### config.mk
export PLATFORM = asap7
export DESIGN_NAME = mux_3_1_rr_arbiter
export DESIGN_NICKNAME = d
export VERILOG_FILES = /design/src/rtl/mux_3_1_rr_arbiter.sv
export SDC_FILE = /design/constraint.sdc
export NUM_CORES = 1
export LEC_CHECK = 0
export BUFFER_PORTS_ARGS = -buffer_cell BUFx4_ASAP7_75t_R
export CELL_PAD_IN_SITES_DETAIL_PLACEMENT = 0
export CELL_PAD_IN_SITES_GLOBAL_PLACEMENT = 1
export CORE_MARGIN = 1
export CORE_UTILIZATION = 36
export CORNER = TC
export CTS_BUF_LIST = BUFx4_ASAP7_75t_R
export CTS_CLUSTER_SIZE = 12
export DETAILED_ROUTE_END_ITERATION = 10
export PLACE_DENSITY_LB_ADDON = 0.1
export SETUP_SLACK_MARGIN = 30.0
export SLEW_MARGIN = 20
export SYNTH_ARGS = -nofsm -noshare
export SYNTH_HDL_FRONTEND = slang
export SYNTH_SLANG_ARGS = --single-unit
export TNS_END_PERCENT = 50
### constraint.sdc
# times in ps, capacitances in fF
create_clock -name clk -period 280 [get_ports clk]
set_input_delay 42 -clock clk [delete_from_list [all_inputs] [get_ports clk]]
set_output_delay 42 -clock clk [all_outputs]
set_load 0.5 [all_outputs]
### src/rtl/mux_3_1_rr_arbiter.sv
// Round-robin arbiter for three requesters driving a registered 3:1 select/data output stage.
// Latency: gnt is combinational; the granted word appears on y with y_valid=1 one cycle later.
// Backpressure: while y_valid=1 and y_ready=0 no grant is issued and y/s/y_valid hold.
// Optional feature: define MUX_ARB_LOCK_EN to add the lock port (burst lock on the last winner).
module mux_3_1_rr_arbiter #(
    parameter int DW = 3
) (
    input  logic          clk,
    input  logic          rst_n,
    input  logic [2:0]    req,
    input  logic [DW-1:0] d0,
    input  logic [DW-1:0] d1,
    input  logic [DW-1:0] d2,
`ifdef MUX_ARB_LOCK_EN
    input  logic [2:0]    lock,
`endif
    output logic [2:0]    gnt,
    output logic [1:0]    s,
    output logic [DW-1:0] y,
    output logic          y_valid,
    input  logic          y_ready
);

    logic [1:0]    ptr_q, ptr_d;
    logic [1:0]    s_q, s_d;
    logic [DW-1:0] y_q, y_d;
    logic          y_valid_q, y_valid_d;

    logic          take;
    logic          win_vld;
    logic [1:0]    win_idx;
    logic [1:0]    ord0, ord1, ord2;
    logic [DW-1:0] win_dat;

    // The stage accepts a new word when empty or when the current one leaves this cycle.
    assign take = ~y_valid_q | y_ready;

    // Search order starts just after the last winner and wraps; lock can pin the last winner.
    always_comb begin
        win_vld = 1'b0;
        win_idx = 2'd0;
        case (ptr_q)
            2'd0:    begin ord0 = 2'd1; ord1 = 2'd2; ord2 = 2'd0; end
            2'd1:    begin ord0 = 2'd2; ord1 = 2'd0; ord2 = 2'd1; end
            default: begin ord0 = 2'd0; ord1 = 2'd1; ord2 = 2'd2; end
        endcase
        if (req[ord0]) begin
            win_vld = 1'b1;
            win_idx = ord0;
        end else if (req[ord1]) begin
            win_vld = 1'b1;
            win_idx = ord1;
        end else if (req[ord2]) begin
            win_vld = 1'b1;
            win_idx = ord2;
        end
`ifdef MUX_ARB_LOCK_EN
        if (lock[ptr_q] && req[ptr_q]) begin
            win_vld = 1'b1;
            win_idx = ptr_q;
        end
`endif
    end

    // The shared 3:1 data selector steered by the winning index.
    always_comb begin
        case (win_idx)
            2'd0:    win_dat = d0;
            2'd1:    win_dat = d1;
            default: win_dat = d2;
        endcase
    end

    // Grant is one-hot and only while the stage can take a word and reset is released.
    always_comb begin
        gnt = 3'b000;
        if (take && win_vld && rst_n) begin
            gnt = 3'b001 << win_idx;
        end
    end

    // Next state: capture on a grant, drain when the consumer takes with nothing pending.
    always_comb begin
        ptr_d     = ptr_q;
        s_d       = s_q;
        y_d       = y_q;
        y_valid_d = y_valid_q;
        if (take) begin
            if (win_vld) begin
                ptr_d     = win_idx;
                s_d       = win_idx;
                y_d       = win_dat;
                y_valid_d = 1'b1;
            end else if (y_ready) begin
                y_valid_d = 1'b0;
            end
        end
    end

    // State registers; ptr resets to 2 so requester 0 is first after reset.
    always_ff @(posedge clk or negedge rst_n) begin
        if (!rst_n) begin
            ptr_q     <= 2'd2;
            s_q       <= 2'd0;
            y_q       <= '0;
            y_valid_q <= 1'b0;
        end else begin
            ptr_q     <= ptr_d;
            s_q       <= s_d;
            y_q       <= y_d;
            y_valid_q <= y_valid_d;
        end
    end

    assign s       = s_q;
    assign y       = y_q;
    assign y_valid = y_valid_q;

endmodule

==> metrics.md, run 1 <==
| Metric | Value |
|---|---|
| Status | `finished, final reports clean` |
| Critical path class | `reg -> out` |
| # IOs | `24` |
| Total global routing overflow | `0` |
| Post-synth ARST share | `1.00` |
| CTS tree | `done` |
| Routed Antenna Nets | `0` |
| # clock sinks | `7` |
| Crit-path max cell delay | `64 ps` |
| Leakage | `0.00894 uW` |
| Wirelength per Cell | `1.29 um` |
| Top cells by area, synth | `DFFASRHQNx1, AOI22x1, OA31x2, INVx1, OAI21x1` |
| Rows | `15` |
| Starting density of the core | `0.393` |
| Total power draw | `approximately 120 uW` |
| Router iterations before antenna repair | `2` |
| Worst-margin pin slew | `between 50 and 60 ps` |
| IO Port Bufs | `23` |
| Total CTS buffers | `3` |
| Total GRT Usage | `0.0514` |
| Min-delay worst type | `in -> async` |
| DP HPWL | `125 um` |
| Arrival time worst endpoint | `around 240 ps` |
| Reg2reg path depth | `6` |
| CP Cell Sequence | `AND2x2 -> AO32x1 -> NOR2x1 -> AND3x1 -> BUFx4f` |
| Flops & latches, synth | `7` |
| Vias in the first global route | `slightly below 600` |
| Worst-path maximum fanout | `4` |
| Largest net degree at the start of global routing | `11` |
| Syn Std Cell Area | `6.88 um^2` |
| NumNets Final | `108` |
| Most common flop cell mapped by yosys | `DFFASRHQNx1` |
| Synth Warn # | `1` |
| Vias/cell | `roughly 5.2` |
| Layout area overhead | `67.8%` |
| CTS max path bufs | `2` |
| # Max-Cap Violations | `0` |
| DR vias | `around 640` |
| First-pass GRT wire length | `around 260 um` |
| Setup Viol. Count Final | `0` |
| Slowest-stage cell, CP | `DFFASRHQNx1` |
| DRT iter0 DRCs | `5` |
| Core ar. | `17.5 um^2` |
| Fraction of layout cells with a size suffix above 1 | `0.489` |
| Relative slew margins | `0.826` |
| Period utilization | `0.999` |
| Setup Skew | `around 1.1 ps` |
| PwrDens | `around 11000 nW/um^2` |
| Die span in y | `between 6 and 7 um` |
| Die Span X | `approximately 6.4 um` |
| WP data required | `between 200 and 250 ps` |
| Avg Cell Area, Syn | `~0.13 um^2` |
| Setup crit end kind | `output port` |
| Yosys top cell by area | `DFFASRHQNx1` |
| Synth cell count leaders | `INVx1, DFFASRHQNx1, AOI22x1` |
| Synth unique cells | `18` |
| Post-Synthesis Cells | `51` |
| Hold WS | `roughly 11 ps` |
| Fmax | `3570 MHz` |
| CTS root buf | `BUFx4` |
| Cell with the most instances after synthesis | `INVx1` |
| Register area share after synthesis | `0.386` |
| Antenna Cells | `0` |
| RD Place Congestion | `approximately 0.47` |
| Clock latency on the worst-skew pair | `approximately 46 ps` |
| H-tree levels | `1` |
| Worst-path clk slew | `13 ps` |
| Fin. Hold Viols | `0` |
| Residual DRC count | `0` |
| VDD IR-drop max | `roughly 0.0030 V` |
| Startpoint types | `register` |
| Die area | `40.6 um^2` |
| Final min period | `around 280 ps` |
| RSZ-0062 raised after global routing | `yes` |
| Max-slew violation count | `0` |
| Total wire length | `157 um` |
| Top cell type's share of synthesized area | `0.386` |
-- repair_timing --
action                                 CTS  global route
gates resized for setup                  1             3
gates cloned                             0             0
hold buffers                             1             0
setup buffers                            6             2
endpoints found under the hold margin    7             0
pin swaps                                4             5
setup endpoints to repair                3             3
-- worst paths after layout --
kind	slack [ps]	from	to
min reg2reg	57	y[1]$_DFFE_PN0P_	y[1]$_DFFE_PN0P_
max	0.3	ptr_q[1]$_DFFE_PN1P_	gnt[0]
max reg2reg	38	ptr_q[1]$_DFFE_PN1P_	y[1]$_DFFE_PN0P_
min in group clk	26	d1[2]	y[2]$_DFFE_PN0P_
min	11	rst_n	y[2]$_DFFE_PN0P_
max in group asynchronous	243	rst_n	ptr_q[1]$_DFFE_PN1P_
-- registers in the layout, indices dropped and copies added, names as in the netlist --
register  count
s             1
ptr_q         2
y             3
y_valid       1
-- per-layer routing --
| metal | vias to the layer above | share of wire | track usage | wire [um] |
|---|---|---|---|---|
| M7 | - | 0 | 0 | 0 |
| M6 | 0 | 0 | 0 | 0 |
| M5 | 0 | 0.089 | 0.0323 | 14 |
| M4 | 20 | 0.064 | 0.0276 | 10 |
| M3 | 39 | 0.45 | 0.0923 | 71 |
| M2 | 335 | 0.38 | 0.103 | 60 |
| M1 | 244 | - | - | - |
-- power by group --
part,leakage (uW),switching [uW],internal (uW)
Sequential,0.00125,4.29,31.4
Combinational,0.00721,20.0,29.5
Clock,0.000477,11.7,25.4
-- cells by family (layout without fill, tap and decap cells) --
family | after synthesis | count (layout) | synth area share
simple gates | 10 | 10 | 0.127
compound gates | 18 | 18 | 0.360
flops | 7 | 7 | 0.386
other cells | 1 | 7 | 0.00636
buf+inv | 15 | 50 | 0.121
-- metrics by stage --
| stage | utilization | instance area (um^2) | setup WS (ps) | std cells | setup TNS [ps] |
|---|---|---|---|---|---|
| after detailed placement | 0.585 | 10.2 | 35.9 | 109 | 0 |
| after global placement | 0.585 | 10.2 | 39.1 | 109 | 0 |
| after global routing | 0.660 | 11.5 | -6.44 | 122 | -7.97 |
| after floorplan | - | 7.14 | 49.0 | 57 | 0 |
| after CTS | 0.643 | 11.3 | 0.0637 | 120 | 0 |
| final | 0.660 | 11.5 | 0.270 | 122 | 0 |
-- critical path, delay by kind of cell (launching register included) --
| kind | cells | cell delay (ps) |
|---|---|---|
| simple gates | 3 | 69 |
| compound gates | 1 | 39 |
| flops | 1 | 64 |
| buf+inv | 1 | 18 |
-- layout make-up --
cell class,instances,area [um^2]
tie cells,7,0.306
inverters,12,0.525
clock buffers,4,0.408
fillers,93,5.95
multi-input cells,28,3.41
flip-flops and latches,7,2.65
repair buffers,34,3.37
well taps,30,0.875
-- placed cells by master, fill, tap and decap left out --
cell and n:
BUFx4 26, INVx1 12, BUFx3 9, DFFASRHQNx1 7, TIEHIx1 7, AOI22x1 6, AO21x1 3, AND3x1 3
OAI21x1 3, OA31x2 3, AND2x2 2, NAND2x1 2, OR3x1 1, OA21x2 1, NAND2x2 1, AOI21x1 1
AO32x1 1, NOR2x1 1, BUFx2 1, BUFx4f 1, BUFx6f 1
No activity file was read; power rests on OpenSTA's default activity.
==> run 2: changes to the inputs <==
- MAX_ROUTING_LAYER: default -> M5
==> run 2 against run 1 <==
Compared with the run above: the run now ends with setup timing unresolved; combinational power is essentially flat; hold slack worse by 0.25 ps; sequential cell count unchanged; die area did not move; utilization unchanged; cell count unchanged; setup slack got worse by 1.2 ps.
==> metrics.md, run 2 (synthesis gave the netlist of run 1 again) <==
| Metric | Value |
|---|---|
| Max-slew violation count | `0` |
| Core Util, Final | `0.660` |
| IO Port Bufs | `23` |
| Die Span X | `between 6 and 7 um` |
| H-tree levels | `1` |
| Slowest-stage cell, CP | `DFFASRHQNx1` |
| Setup Viol. Count Final | `1` |
| Wirelength per Cell | `around 1.3 um` |
| Max reg flops | `3` |
| DR vias | `approximately 620` |
| Total global routing overflow | `0` |
| Die span in y | `6.37 um` |
| CTS max path bufs | `2` |
| Fmax | `roughly 3600 MHz` |
| Die area | `roughly 41 um^2` |
| Most frequent cells in the layout | `BUFx4, INVx1, BUFx3, DFFASRHQNx1, TIEHIx1` |
| Core ar. | `about 17 um^2` |
| Worst-margin pin slew | `about 55 ps` |
| VDD IR-drop max | `between 0.002 and 0.003 V` |
| Register area | `2.65 um^2` |
| Layout filler cell count | `92` |
| Multi-input logic area | `3.41 um^2` |
| Starting density of the core | `0.393` |
| Antenna Cells | `0` |
| Vias/cell | `between 5 and 6` |
| Critical Path End | `gnt[0]` |
| Status | `finished with violations` |
| Vias in the first global route | `slightly below 600` |
| Startpoint types | `register` |
| DRT iter0 DRCs | `5` |
| Worst R2R Start | `ptr_q[1]$_DFFE_PN1P_` |
| Router iterations before antenna repair | `2` |
| Fraction of layout cells with a size suffix above 1 | `0.489` |
| Total CTS buffers | `3` |
| Layout area overhead | `67.8%` |
| Total power draw | `122 uW` |
| Setup Skew | `approximately 1.1 ps` |
| WP data required | `about 240 ps` |
| Rows | `15` |
| TNS Setup | `-0.957 ps` |
| CP Cell Sequence | `AND2x2 -> AO32x1 -> NOR2x1 -> AND3x1 -> BUFx4f` |
| CP Launch Point | `ptr_q[1]$_DFFE_PN1P_` |
| Period utilization | `1.00` |
| CTS root buf | `BUFx4` |
| Routed Antenna Nets | `0` |
| Leakage | `a little under 0.009 uW` |
| Clock latency on the worst-skew pair | `about 46 ps` |
| Failing checks | `setup timing` |
| NumNets Final | `108` |
| PwrDens | `about 11000 nW/um^2` |
| Reg2reg end | `y[2]$_DFFE_PN0P_` |
| RSZ-0062 raised after global routing | `yes` |
| Fin. Hold Viols | `0` |
| # IOs | `24` |
| CTS tree | `done` |
| FF-to-FF setup slack | `~37 ps` |
| # clock sinks | `7` |
| Reg2reg path depth | `8` |
| Final min period | `between 200 and 300 ps` |
| Final setup margin | `-0.957 ps` |
| Arrival time worst endpoint | `approximately 240 ps` |
| RD Place Congestion | `0.503` |
| Min-delay worst type | `in -> async` |
| First-pass GRT wire length | `261 um` |
| Most common cell after layout, fill and taps aside | `BUFx4` |
| DP HPWL | `about 120 um` |
| Relative slew margins | `0.827` |
| Total GRT Usage | `0.0663` |
| Crit-path max cell delay | `between 60 and 70 ps` |
| Critical path class | `reg -> out` |
| # Max-Cap Violations | `0` |
| Hold WS | `approximately 10 ps` |
| Worst-path maximum fanout | `4` |
| Largest net degree at the start of global routing | `11` |
| Total wire length | `about 160 um` |
| Setup crit end kind | `output port` |
| Residual DRC count | `0` |
| Worst-path clk slew | `13 ps` |
[run 2: cell counts in the layout (fill, tap and decap cells not counted)]
Identical to the previous run, type by type.
[run 2: cell type report]
cell class                      count  area share
Clock buffer                        4      0.0354
Inverter                           12      0.0455
Multi-Input combinational cell     28       0.295
Sequential cell                     7       0.230
Tap cell                           30      0.0758
Tie cell                            7      0.0265
Timing Repair Buffer               34       0.292
[run 2: power breakdown]
part / switching (uW) / internal [uW] / leakage, uW
Sequential: 4.33 / 31.4 / 0.00125
Combinational: 20.1 / 29.5 / 0.00721
Clock: 11.6 / 25.4 / 0.000477
Total: 36.0 / 86.2 / 0.00894
[run 2: critical path, delay by kind of cell, from the launching register on]
kind                   cells  cell delay, ps
DFF                        1              65
AOI/OAI and AO/OA          1              39
buffers and inverters      1              18
and+or+nand+nor            3              70
[run 2: per-stage QoR]
stage,instances,instance area (um^2),setup slack (ps)
CTS,120,11.3,0.0270
global placement,109,10.2,39.0
floorplan,57,7.14,49.0
global route,122,11.5,-7.04
finish,122,11.5,-0.957
detailed placement,109,10.2,35.9
[run 2: repair_timing]
action,in CTS,in global routing
hold buffers,1,0
gates resized for setup,1,3
endpoints found under the hold margin,7,0
setup endpoints to repair,3,3
setup buffers,6,2
pin swaps,4,5
[run 2: how the worst min path moves through the flow]
stage          startpoint              endpoint  slack [ps]
4_1_cts             rst_n      y[2]$_DFFE_PN0P_          11
2_1_floorplan       rst_n  ptr_q[1]$_DFFE_PN1P_          15
3_5_place_dp        rst_n      y[1]$_DFFE_PN0P_          45
5_1_grt             rst_n      y[2]$_DFFE_PN0P_          10
6_report            rst_n      y[2]$_DFFE_PN0P_          10
3_3_place_gp        rst_n   y_valid$_DFFE_PN0P_          45
[run 2: per-layer routing]
metal	track usage	up-vias	wire (um)
M1	-	244	-
M2	0.101	322	61
M3	0.0970	37	76
M4	0.0245	20	10
M5	0.0282	0	11
M6	-	0	0
M7	-	-	0
==> run 3: changes to the inputs <==
- BUFFER_PORTS_ARGS: -buffer_cell BUFx4_ASAP7_75t_R -> default
- CELL_PAD_IN_SITES_DETAIL_PLACEMENT: 0 -> default
- CELL_PAD_IN_SITES_GLOBAL_PLACEMENT: 1 -> default
- CORE_AREA: default -> 1 1 5.1 5.3
- CORE_MARGIN: 1 -> default
- CORE_UTILIZATION: 36 -> default
- CTS_BUF_LIST: BUFx4_ASAP7_75t_R -> BUFx4_ASAP7_75t_R BUFx8_ASAP7_75t_R
- DIE_AREA: default -> 0 0 6.1 6.3
- DONT_BUFFER_PORTS: default -> 1
==> run 3 against run 2 <==
Compared with the run above: the flow now finishes without violations; non-clock buffer count down 25; count of clock-buffer cells in the layout unchanged; register-to-register slack improved by 15 ps; sequential cell count unchanged; critical endpoint unchanged.
==> metrics.md, run 3 (synthesis gave the netlist of run 1 again) <==
| Metric | Value |
|---|---|
| Status | `finished, final reports clean` |
| Final min period | `roughly 250 ps` |
| Sw power | `roughly 31 uW` |
| Wire length on M3 | `about 61 um` |
| # clock sinks | `7` |
| Reg2reg path depth | `7` |
| Antenna Cells | `0` |
| Rows | `15` |
| Min-delay worst type | `in -> reg` |
| DP HPWL | `~100 um` |
| Startpoint types | `register` |
| Clock share of power | `0.357` |
| TNS Setup | `0 ps` |
| Die area | `a little under 40 um^2` |
| Wirelength per Cell | `1.41 um` |
| PwrDens | `between 10000 and 15000 nW/um^2` |
| Fmax | `between 3000 and 4000 MHz` |
| Period utilization | `0.893` |
| Most frequent cells in the layout | `INVx1, DFFASRHQNx1, TIEHIx1, BUFx3, AOI22x1` |
| Router iterations before antenna repair | `1` |
| Reg2reg end | `ptr_q[0]$_DFFE_PN0P_` |
| Layout filler cell count | `81` |
| Setup Skew | `1.38 ps` |
| Cell area after placement | `7.71 um^2` |
| Residual DRC count | `0` |
| Net Sw Frac | `0.300` |
| Total global routing overflow | `0` |
| Routed M2 length | `42 um` |
| FF-to-FF setup slack | `52 ps` |
| # Max-Cap Violations | `0` |
| Pint | `72.1 uW` |
| CTS root buf | `BUFx4` |
| WP data required | `roughly 240 ps` |
| Worst R2R Start | `ptr_q[1]$_DFFE_PN1P_` |
| Worst-path clk slew | `about 13 ps` |
| RSZ-0062 raised after global routing | `yes` |
| Largest net degree at the start of global routing | `11` |
| Relative slew margins | `0.829` |
| DRT iter0 DRCs | `0` |
| Flop pwr share | `0.341` |
| Max-slew violation count | `0` |
| Setup crit end kind | `output port` |
| Routed Antenna Nets | `0` |
| DR WL M4 | `around 16 um` |
| NumNets Final | `83` |
| Leakage | `roughly 0.0054 uW` |
| Starting density of the core | `0.420` |
| # IOs | `24` |
| Vias/cell | `5.36` |
| Slowest-stage cell, CP | `DFFASRHQNx1` |
| Design area | `about 8.9 um^2` |
| RD Place Congestion | `a little under 0.5` |
| Top sig layer | `M5` |
| Core ar. | `~16 um^2` |
| Min-Delay Startpoint | `d1[2]` |
| Die Span X | `approximately 6.1 um` |
| DR vias | `520` |
| VDD IR-drop max | `~0.003 V` |
| Hold WS | `0.339 ps` |
| Comb pwr share | `0.302` |
| Fraction of layout cells with a size suffix above 1 | `0.299` |
| Total wire length | `between 100 and 150 um` |
| Worst-margin pin slew | `54.8 ps` |
| Most common cell after layout, fill and taps aside | `INVx1` |
| Arrival time worst endpoint | `208 ps` |
| Layout area overhead | `29.2%` |
| Vias in the first global route | `505` |
| CTS tree | `done` |
| Hold endpoint | `y[2]$_DFFE_PN0P_` |
| IO Port Bufs | `0` |
| First-pass GRT wire length | `around 220 um` |
| CP Cell Sequence | `AND2x2 -> AO32x2 -> NOR2x1 -> AND3x1` |
| Total GRT Usage | `0.0608` |
| Clock latency on the worst-skew pair | `46 ps` |
| H-tree levels | `1` |
| CTS max path bufs | `2` |
| Worst-path maximum fanout | `4` |
| Critical path class | `reg -> out` |
| Hold depth | `2` |
| Total CTS buffers | `3` |
| Max reg flops | `3` |
| Die span in y | `6.30 um` |
| Fin. Hold Viols | `0` |
| Setup Viol. Count Final | `0` |
| Crit-path max cell delay | `roughly 59 ps` |
==> run 3: routing by layer <==
metal	vias up	global-route usage
M1	194	-
M2	265	0.0831
M3	38	0.0879
M4	23	0.0218
M5	0	0.0381
M6	0	-
M7	-	-
==> run 3: worst max-delay path: cells and delay by family (launching register included) <==
kind,cells,cell delay (ps)
AND/OR/NAND/NOR,3,62
flip-flops,1,59
AO/OA/AOI/OAI,1,41
==> run 3: metrics by stage <==
step	worst slack [ps]	total power (uW)	utilization	instances
final	30.0	103	0.542	97
after global routing	25.6	107	0.542	97
after CTS	28.6	103	0.537	96
after detailed placement	33.3	59.6	0.470	84
after global placement	35.2	59.4	0.470	84
after floorplan	49.0	59.6	-	57
==> run 3: worst max path at each step <==
stage	start	slack (ps)	end	depth (start not counted)
6_report	ptr_q[1]$_DFFE_PN1P_	30	gnt[0]	4
5_1_grt	ptr_q[1]$_DFFE_PN1P_	26	gnt[0]	5
4_1_cts	ptr_q[1]$_DFFE_PN1P_	29	gnt[0]	4
3_5_place_dp	ptr_q[1]$_DFFE_PN1P_	33	gnt[0]	4
3_3_place_gp	ptr_q[1]$_DFFE_PN1P_	35	gnt[0]	4
2_1_floorplan	ptr_q[1]$_DFFE_PN1P_	49	gnt[0]	5
==> run 3: layout make-up <==
class | count | area (um^2) | area share
sequential | 7 | 2.65 | 0.298
tap | 30 | 0.875 | 0.0984
inverter | 12 | 0.525 | 0.0590
clock buffer | 4 | 0.408 | 0.0459
multi-input combinational | 28 | 3.37 | 0.379
tie | 7 | 0.306 | 0.0344
timing repair buffer | 9 | 0.758 | 0.0852
==> run 3: power groups by stage <==
| stage | Combinational (uW) | Clock, uW | Sequential [uW] |
|---|---|---|---|
| 2_1_floorplan | 23.7 | 0 | 35.9 |
| 3_3_place_gp | 23.1 | 0 | 36.3 |
| 3_5_place_dp | 23.2 | 0 | 36.4 |
| 4_1_cts | 30.5 | 37.4 | 35.2 |
| 5_1_grt | 32.9 | 38.4 | 35.3 |
| 6_report | 31.1 | 36.8 | 35.2 |
==> run 3: repair_timing <==
action / in CTS / in global routing
resized for setup: 1 / 0
hold buffers: 2 / 0
setup buffers: 6 / 1
pin swaps: 5 / 2
endpoints found under the hold margin: 7 / 0
endpoints found under the setup margin: 3 / 2
